[src/rtl/mod3_frame_sched.sv]
// Round-robin front end that time-shares one serial divisible-by-3 detector between two word requesters.
// Optional remainder cross-check built when MOD3_SCHED_SELFCHECK_EN is defined.
module mod3_frame_sched #(
  parameter int unsigned W       = 24,
  parameter int unsigned DET_LAT = 1
) (
  input  logic         clk,
  input  logic         rst_n,
  input  logic         req0_valid,
  input  logic [W-1:0] req0_data,
  output logic         req0_ready,
  input  logic         req1_valid,
  input  logic [W-1:0] req1_data,
  output logic         req1_ready,
  output logic         det_clr_n,
  output logic         det_din,
  input  logic         det_dout,
  output logic         resp_valid,
  output logic         resp_id,
  output logic         resp_div3,
  output logic         resp_mismatch,
  output logic         busy
);

  localparam int unsigned CMAX = (W > DET_LAT) ? W : DET_LAT;
  localparam int unsigned CW   = (CMAX > 1) ? $clog2(CMAX) : 1;

  typedef enum logic [2:0] {IDLE, CLR, SHIFT, WAIT, DONE} state_t;

  state_t         state_q, state_d;
  logic [W-1:0]   sreg_q, sreg_d;
  logic [CW-1:0]  cnt_q, cnt_d;
  logic           id_q, id_d;
  logic           last_grant_q, last_grant_d;
  logic           det_clr_n_q, det_clr_n_d;
  logic           resp_valid_q, resp_valid_d;
  logic           resp_id_q, resp_id_d;
  logic           resp_div3_q, resp_div3_d;
  logic           resp_mismatch_q, resp_mismatch_d;
  logic           grant;
  logic           accept;
  logic           mismatch_now;

  // grant is only meaningful while some valid is high
  always_comb begin
    if (req0_valid && req1_valid) grant = ~last_grant_q;
    else                          grant = ~req0_valid;
  end

  assign req0_ready = (state_q == IDLE) && req0_valid && !grant;
  assign req1_ready = (state_q == IDLE) && req1_valid && grant;
  assign accept     = req0_ready | req1_ready;

  always_comb begin
    state_d         = state_q;
    sreg_d          = sreg_q;
    cnt_d           = cnt_q;
    id_d            = id_q;
    last_grant_d    = last_grant_q;
    resp_valid_d    = 1'b0;
    resp_id_d       = resp_id_q;
    resp_div3_d     = resp_div3_q;
    resp_mismatch_d = resp_mismatch_q;
    case (state_q)
      IDLE: begin
        if (accept) begin
          sreg_d       = grant ? req1_data : req0_data;
          id_d         = grant;
          last_grant_d = grant;
          state_d      = CLR;
        end
      end
      CLR: begin
        cnt_d   = '0;
        state_d = SHIFT;
      end
      SHIFT: begin
        sreg_d = {sreg_q[W-2:0], 1'b0};
        if (cnt_q == CW'(W - 1)) begin
          cnt_d   = '0;
          state_d = WAIT;
        end else begin
          cnt_d = cnt_q + 1'b1;
        end
      end
      WAIT: begin
        if (cnt_q == CW'(DET_LAT - 1)) begin
          resp_valid_d    = 1'b1;
          resp_id_d       = id_q;
          resp_div3_d     = det_dout;
          resp_mismatch_d = mismatch_now;
          state_d         = DONE;
        end else begin
          cnt_d = cnt_q + 1'b1;
        end
      end
      DONE:    state_d = IDLE;
      default: state_d = IDLE;
    endcase
    // registered so the clear is also driven low in the cycle after reset
    det_clr_n_d = (state_d != CLR);
  end

  always_ff @(posedge clk) begin
    if (!rst_n) begin
      state_q         <= IDLE;
      sreg_q          <= '0;
      cnt_q           <= '0;
      id_q            <= 1'b0;
      last_grant_q    <= 1'b1;
      det_clr_n_q     <= 1'b0;
      resp_valid_q    <= 1'b0;
      resp_id_q       <= 1'b0;
      resp_div3_q     <= 1'b0;
      resp_mismatch_q <= 1'b0;
    end else begin
      state_q         <= state_d;
      sreg_q          <= sreg_d;
      cnt_q           <= cnt_d;
      id_q            <= id_d;
      last_grant_q    <= last_grant_d;
      det_clr_n_q     <= det_clr_n_d;
      resp_valid_q    <= resp_valid_d;
      resp_id_q       <= resp_id_d;
      resp_div3_q     <= resp_div3_d;
      resp_mismatch_q <= resp_mismatch_d;
    end
  end

`ifdef MOD3_SCHED_SELFCHECK_EN
  logic [1:0] rem_q, rem_d;

  // r' = (2r + bit) mod 3 over the same bit stream the detector sees
  always_comb begin
    rem_d = rem_q;
    if (state_q == CLR) begin
      rem_d = '0;
    end else if (state_q == SHIFT) begin
      case ({rem_q, sreg_q[W-1]})
        3'b000:  rem_d = 2'd0;
        3'b001:  rem_d = 2'd1;
        3'b010:  rem_d = 2'd2;
        3'b011:  rem_d = 2'd0;
        3'b100:  rem_d = 2'd1;
        3'b101:  rem_d = 2'd2;
        default: rem_d = 2'd0;
      endcase
    end
  end

  always_ff @(posedge clk) begin
    if (!rst_n) rem_q <= '0;
    else        rem_q <= rem_d;
  end

  assign mismatch_now = det_dout != (rem_q == 2'd0);
`else
  assign mismatch_now = 1'b0;
`endif

  assign det_clr_n     = det_clr_n_q;
  assign det_din       = (state_q == SHIFT) & sreg_q[W-1];
  assign busy          = (state_q != IDLE);
  assign resp_valid    = resp_valid_q;
  assign resp_id       = resp_id_q;
  assign resp_div3     = resp_div3_q;
  assign resp_mismatch = resp_mismatch_q;

endmodule

[config.mk]
export PLATFORM = asap7
export DESIGN_NAME = mod3_frame_sched
export DESIGN_NICKNAME = d
export VERILOG_FILES = /design/src/rtl/mod3_frame_sched.sv
export SDC_FILE = /design/constraint.sdc
export NUM_CORES = 1
export LEC_CHECK = 0
export BUFFER_PORTS_ARGS = -buffer_cell BUFx2_ASAP7_75t_R
export CAP_MARGIN = 20
export CORE_ASPECT_RATIO = 0.75
export CORE_MARGIN = 1
export CORE_UTILIZATION = 30
export CORNER = TC
export CTS_CLUSTER_DIAMETER = 5
export DETAILED_ROUTE_END_ITERATION = 8
export PLACE_DENSITY = 0.58
export SETUP_SLACK_MARGIN = 50.0
export SLEW_MARGIN = 10
export SYNTH_ARGS = -nofsm -noshare
export SYNTH_HDL_FRONTEND = slang
export SYNTH_SLANG_ARGS = --single-unit
[constraint.sdc]
# times in ps, capacitances in fF
create_clock -name clk -period 290 [get_ports clk]
set_input_delay 43.5 -clock clk [delete_from_list [all_inputs] [get_ports clk]]
set_output_delay 43.5 -clock clk [all_outputs]
set_load 1 [all_outputs]
## Word-level counts from Yosys, hierarchy flattened

Index checks and enable logic that the tools add are counted.
W data, S select, Z words.

| storage, ports and cells | value |
|---|---|
| flip-flop bits (word level) | 38 |
| bits in latches | 0 |
| RAM bits | 0 |
| bits in read-only memories | 0 |
| bits of input ports | 53 |
| output and inout bits | 9 |
| word-level logic and storage cells | 49 |
| memories kept | 0 |

| operators by class | value |
|---|---|
| $add $sub $neg | 1 |
| multipliers | 0 |
| div/mod/pow operators | 0 |
| magnitude comparators | 0 |
| equality and inequality tests | 7 |
| shifts and indexed selects | 0 |
| multiplexer cells | 12 |
| bitwise gates (word level) | 4 |
| reduce and logical (&&, ||, !) cells | 16 |

Operators with widths:

| operator | count |
|---|---|
| $mux W24 | 2 |
| $pmux W24 S2 | 1 |
| $pmux W5 S3 | 1 |
| $pmux W3 S4 | 1 |
| $mux W5 | 2 |
| $reduce_and A2 Y1 | 5 |
| $mux W3 | 3 |
| $eq A3 B2 Y1 const B | 2 |
| $reduce_bool A3 Y1 | 2 |
| $add A5 B1 Y5 const B | 1 |
| $eq A5 B5 Y1 const B | 1 |
| $logic_and A1 B1 Y1 | 5 |
| $logic_not A5 Y1 | 1 |
| $ne A2 B2 Y1 const B | 2 |
| $eq A3 B1 Y1 const B | 1 |
| $logic_not A3 Y1 | 1 |
| $ne A3 B1 Y1 const B | 1 |
| $mux W1 | 2 |
| $not A1 Y1 | 2 |
| $reduce_bool A2 Y1 | 1 |
| $and A1 B1 Y1 | 1 |
| $logic_not A1 Y1 | 1 |
| $or A1 B1 Y1 | 1 |

## Longest topological paths before layout

| depth | value |
|---|---|
| depth in word-level cells | 8 |
| gate-level depth with buffers | 6 |
| gate-level depth less buffers | 4 |

## Worst setup path after synthesis

OpenSTA, ideal clock, no wires.

| timing path | value |
|---|---|
| kind | reg-to-output |
| start point | register state_q[2] |
| end point | output det_din |
| arrival time | 190.2 ps |
| required time | 246.5 ps |
| setup slack | 56.3 ps |
| stages on the path, launching flop included | 6 |
| path buffers | 2 |
| cells stage by stage | DFFHQNx1 > INVx1 > OR3x1 > BUFx3 > BUFx4f > NOR2x1 |

| on the way | value |
|---|---|
| word-level cells in the longest chain between the ends | 2 |

Ends and longest elaborated chain:

| what | RTL line | RTL |
|---|---|---|
| from (decl) | 30 | `state_t state_q, state_d;` |
| from (signal assigned) | 117 | `state_q <= state_d;` |
| $eq A3 B2 Y1 | 162 | `assign det_din = (state_q == SHIFT) & sreg_q[W-1];` |
| $and A1 B1 Y1 | 162 |  |
| to (decl) | 16 | `output logic det_din,` |

No other way between the ends.

## Worst setup path in the final report

Ends and elaborated chain as after synthesis.

==> summary.md <==
Placement
• Buffers on Ports: 60
• Final GP Congestion: 0.5161
• pre-CTS setup slack: 20.87 ps
• half-perimeter wire length after placement: 558.4 um

Routing
• M4 Routed Length: 88 um
• total number of vias: 2800
• ANT nets after route: 0
• ratio of routed vias to standard cells: 7.071
• Routed wire per std cell: 2.071 um
• TritonRoute pass-1 iters: 3
• Detail Route M3 WL: 342 um
• total routed wire length on the M2 layer: 353 um
• First DRT Iteration DRCs: 95
• post-detailed-routing wire length: 820 um
• Post-route DRC: 0

Global route
• global-route wire length before repair: 1.260 mm
• vias in the first global route: 2635
• grt total ovfl: 0
• pin count of the biggest net entering global routing: 27
• overall track demand over capacity in global routing: 0.06252

Final layout
• leading cell type in the layout, fill and taps excluded: OA21x2_ASAP7_75t_R
• total number of nets in the final design: 382
• area of combinational cells with multiple inputs: 19.55 sq um
• count of antenna diodes in the layout: 0
• Filler cells: 512
• area growth from synthesis to layout: 29.46%
• fraction of final layout cells sized beyond drive strength 1: 0.6788
• footprint of the flip-flops and latches: 11.08 sq um
• commonest cells after routing, fill and taps aside: OA21x2_ASAP7_75t_R (71), BUFx2_ASAP7_75t_R (57), DFFHQNx1_ASAP7_75t_R (38)

Synthesis
• distinct cell type count after synthesis: 27
• synthesis-stage register bit count: 38
• number of nets in the synthesized netlist: 305
• Syn Inst Count: 252
• Ys Warns: 1
• average cell area after synthesis: 0.1300 sq um
• netlist area before placement: 32.76 sq um
• share of synthesized area occupied by flip-flops and latches: 0.3382

Power
• leakage power summed over all cells: 0.04097 uW
• peak supply drop: 2.579 mV
• power per unit of standard cell area: 10450 nW/um^2

Timing
• share of the clock period used by the worst path after layout: 0.8926
• Slew Viols, Final: 0
• worst slew margin relative to its limit: 0.7137
• min Tclk post-route: 258.9 ps
• final setup margin: 31.14 ps
• # setup viols final: 0
• skew final: 4.321 ps
• final setup TNS: 0 ps
• setup repair after global routing missed its margin: true
• fmax: 3.863 GHz
• final hold viol count: 0
• transition time of the tightest slew-check pin: 91.62 ps

Outcome
• result of the run: finished clean

Setup path
• critical path buffer and inverter count: 2
• setup slack of the most critical reg-to-reg path: 42 ps
• CP delay by family, top: flip-flops
• endpoint kind of the worst setup timing path: output pin
• data required time at the worst endpoint: 247 ps
• start-to-end type of the worst setup path: reg -> out
• CP peak stage delay: 70 ps
• Slowest cell on crit path: DFFHQNx1_ASAP7_75t_R
• WP data arrival: 215 ps
• CP Cell Sequence: INVx2 > OR3x2 > NOR2x1 > BUFx3
• Critical Path Start Type: flip-flop
• crit path max fanout: 4

Die
• Initial Utilization: 0.3067
• DIE HEIGHT: 11.05 um
• area of the die: 155.4 sq um
• io pins: 62
• die extent in x: 14.07 um
• placeable core region: 106.8 sq um
• count of standard-cell rows: 33

Min path
• min-delay worst type: in -> reg

CTS
• number of sinks on the clock net: 38
• number of buffers added by the clock tree synthesis step: 5
• htree depth: 2
• insertion delay to the later sink of the worst-skew pair: 58 ps
• master cell of the clock root buffer: BUFx4_ASAP7_75t_R
• buffers from clock root to sink, at most: 2
• clock tree from TritonCTS: built
• count of hold-fix buffers inserted at cts: 0
• clock transition at the registers of the reported paths: 27 ps

Run
• number of maximum-capacitance constraint violations: 0

==> repair_timing <==
action                                  in CTS  in global routing
setup buffers                               11                  7
gates cloned                                 1                  2
endpoints found under the setup margin      28                 19
pin swaps                                    4                  5
gates resized for setup                     16                 11
==> where the power goes <==
part | internal [uW] | switching, uW
Clock | 36.3 | 56.7
Sequential | 177 | 13.5
Combinational | 88.8 | 70.4
==> kinds of logic after synthesis <==
| kind of cell | share of synthesized area |
|---|---|
| other | 0.001335 |
| and+or+nand+nor | 0.09835 |
| buffers and inverters | 0.08367 |
| DFF | 0.3382 |
| AOI/OAI and AO/OA | 0.4784 |
==> state kept, by name, summed over array words and instances, names as in the netlist <==
name and flops:
cnt_q 5, resp_id 1, resp_valid 1, det_clr_n 1
id_q 1, state_q 3, last_grant_q 1, resp_div3 1
sreg_q 24
==> path summary, 6_finish.rpt <==
| path | startpoint | to | depth (start not counted) |
|---|---|---|---|
| setup / recovery | state_q[2]$_SDFF_PN0_ | det_din | 4 |
| hold / removal | req1_data[0] | sreg_q[0]$_SDFFE_PN0P_ | 3 |
| setup reg to reg | state_q[2]$_SDFF_PN0_ | sreg_q[11]$_SDFFE_PN0P_ | 7 |
| hold reg to reg | id_q$_SDFFE_PN0P_ | id_q$_SDFFE_PN0P_ | 1 |
==> stage by stage <==
stage / instances / util / total power, uW / hold slack (ps) / cell area, sq um
after floorplan: 252 / - / 304.3 / 59.01 / 32.76
after global placement: 367 / 0.3604 / 330.0 / 61.43 / 38.49
after detailed placement: 367 / 0.3604 / 330.3 / 61.47 / 38.49
after CTS: 387 / 0.3832 / 432.2 / 30.44 / 40.93
after global routing: 396 / 0.3971 / 456.4 / 26.82 / 42.41
final: 396 / 0.3971 / 443.2 / 29.02 / 42.41
==> tightest hold or removal path: stages <==
cell and delay, ps:
BUFx2_ASAP7_75t_R 16, OA31x2_ASAP7_75t_R 22, OA21x2_ASAP7_75t_R 22
==> cell type report <==
type | count | area share
flip-flops and latches | 38 | 0.2613
well taps | 66 | 0.04538
tie cells | 1 | 0.001031
clock inverters | 3 | 0.005844
multi-input cells | 173 | 0.4610
inverters | 19 | 0.02063
clock buffers | 5 | 0.01203
repair buffers | 91 | 0.1928
==> metal layers <==
layer	GRT usage	up-vias	share of wire
M7	0	-	0
M3	0.1069	163	0.42
M5	0.02237	0	0.043
M6	0	0	0
M4	0.02909	36	0.11
M1	-	1098	-
M2	0.1502	1503	0.43
==> cell usage after synthesis <==
master	n	area, sq um
AO21x1_ASAP7_75t_R	3	0.2624
AND5x1_ASAP7_75t_R	2	0.2333
NOR2x1_ASAP7_75t_R	5	0.4374
OAI21x1_ASAP7_75t_R	1	0.1166
INVx1_ASAP7_75t_R	19	0.8311
AOI211x1_ASAP7_75t_R	2	0.3499
BUFx4f_ASAP7_75t_R	4	0.4666
OA21x2_ASAP7_75t_R	71	7.246
AND4x2_ASAP7_75t_R	1	0.1166
NAND2x1_ASAP7_75t_R	3	0.2624
AND4x1_ASAP7_75t_R	3	0.3062
DFFHQNx1_ASAP7_75t_R	38	11.08
OR4x1_ASAP7_75t_R	2	0.2041
BUFx2_ASAP7_75t_R	15	1.094
OAI22x1_ASAP7_75t_R	23	3.353
AND3x1_ASAP7_75t_R	4	0.3499
OA31x2_ASAP7_75t_R	1	0.2187
BUFx3_ASAP7_75t_R	4	0.3499
AND2x2_ASAP7_75t_R	8	0.6998
AO33x2_ASAP7_75t_R	1	0.1458
OR2x2_ASAP7_75t_R	3	0.2624
AO221x1_ASAP7_75t_R	1	0.1458
AO21x2_ASAP7_75t_R	1	0.1021
OA211x2_ASAP7_75t_R	30	3.499
OR3x1_ASAP7_75t_R	4	0.3499
AO32x1_ASAP7_75t_R	2	0.2333
TIELOx1_ASAP7_75t_R	1	0.04374
No activity file was read; power rests on OpenSTA's default activity.
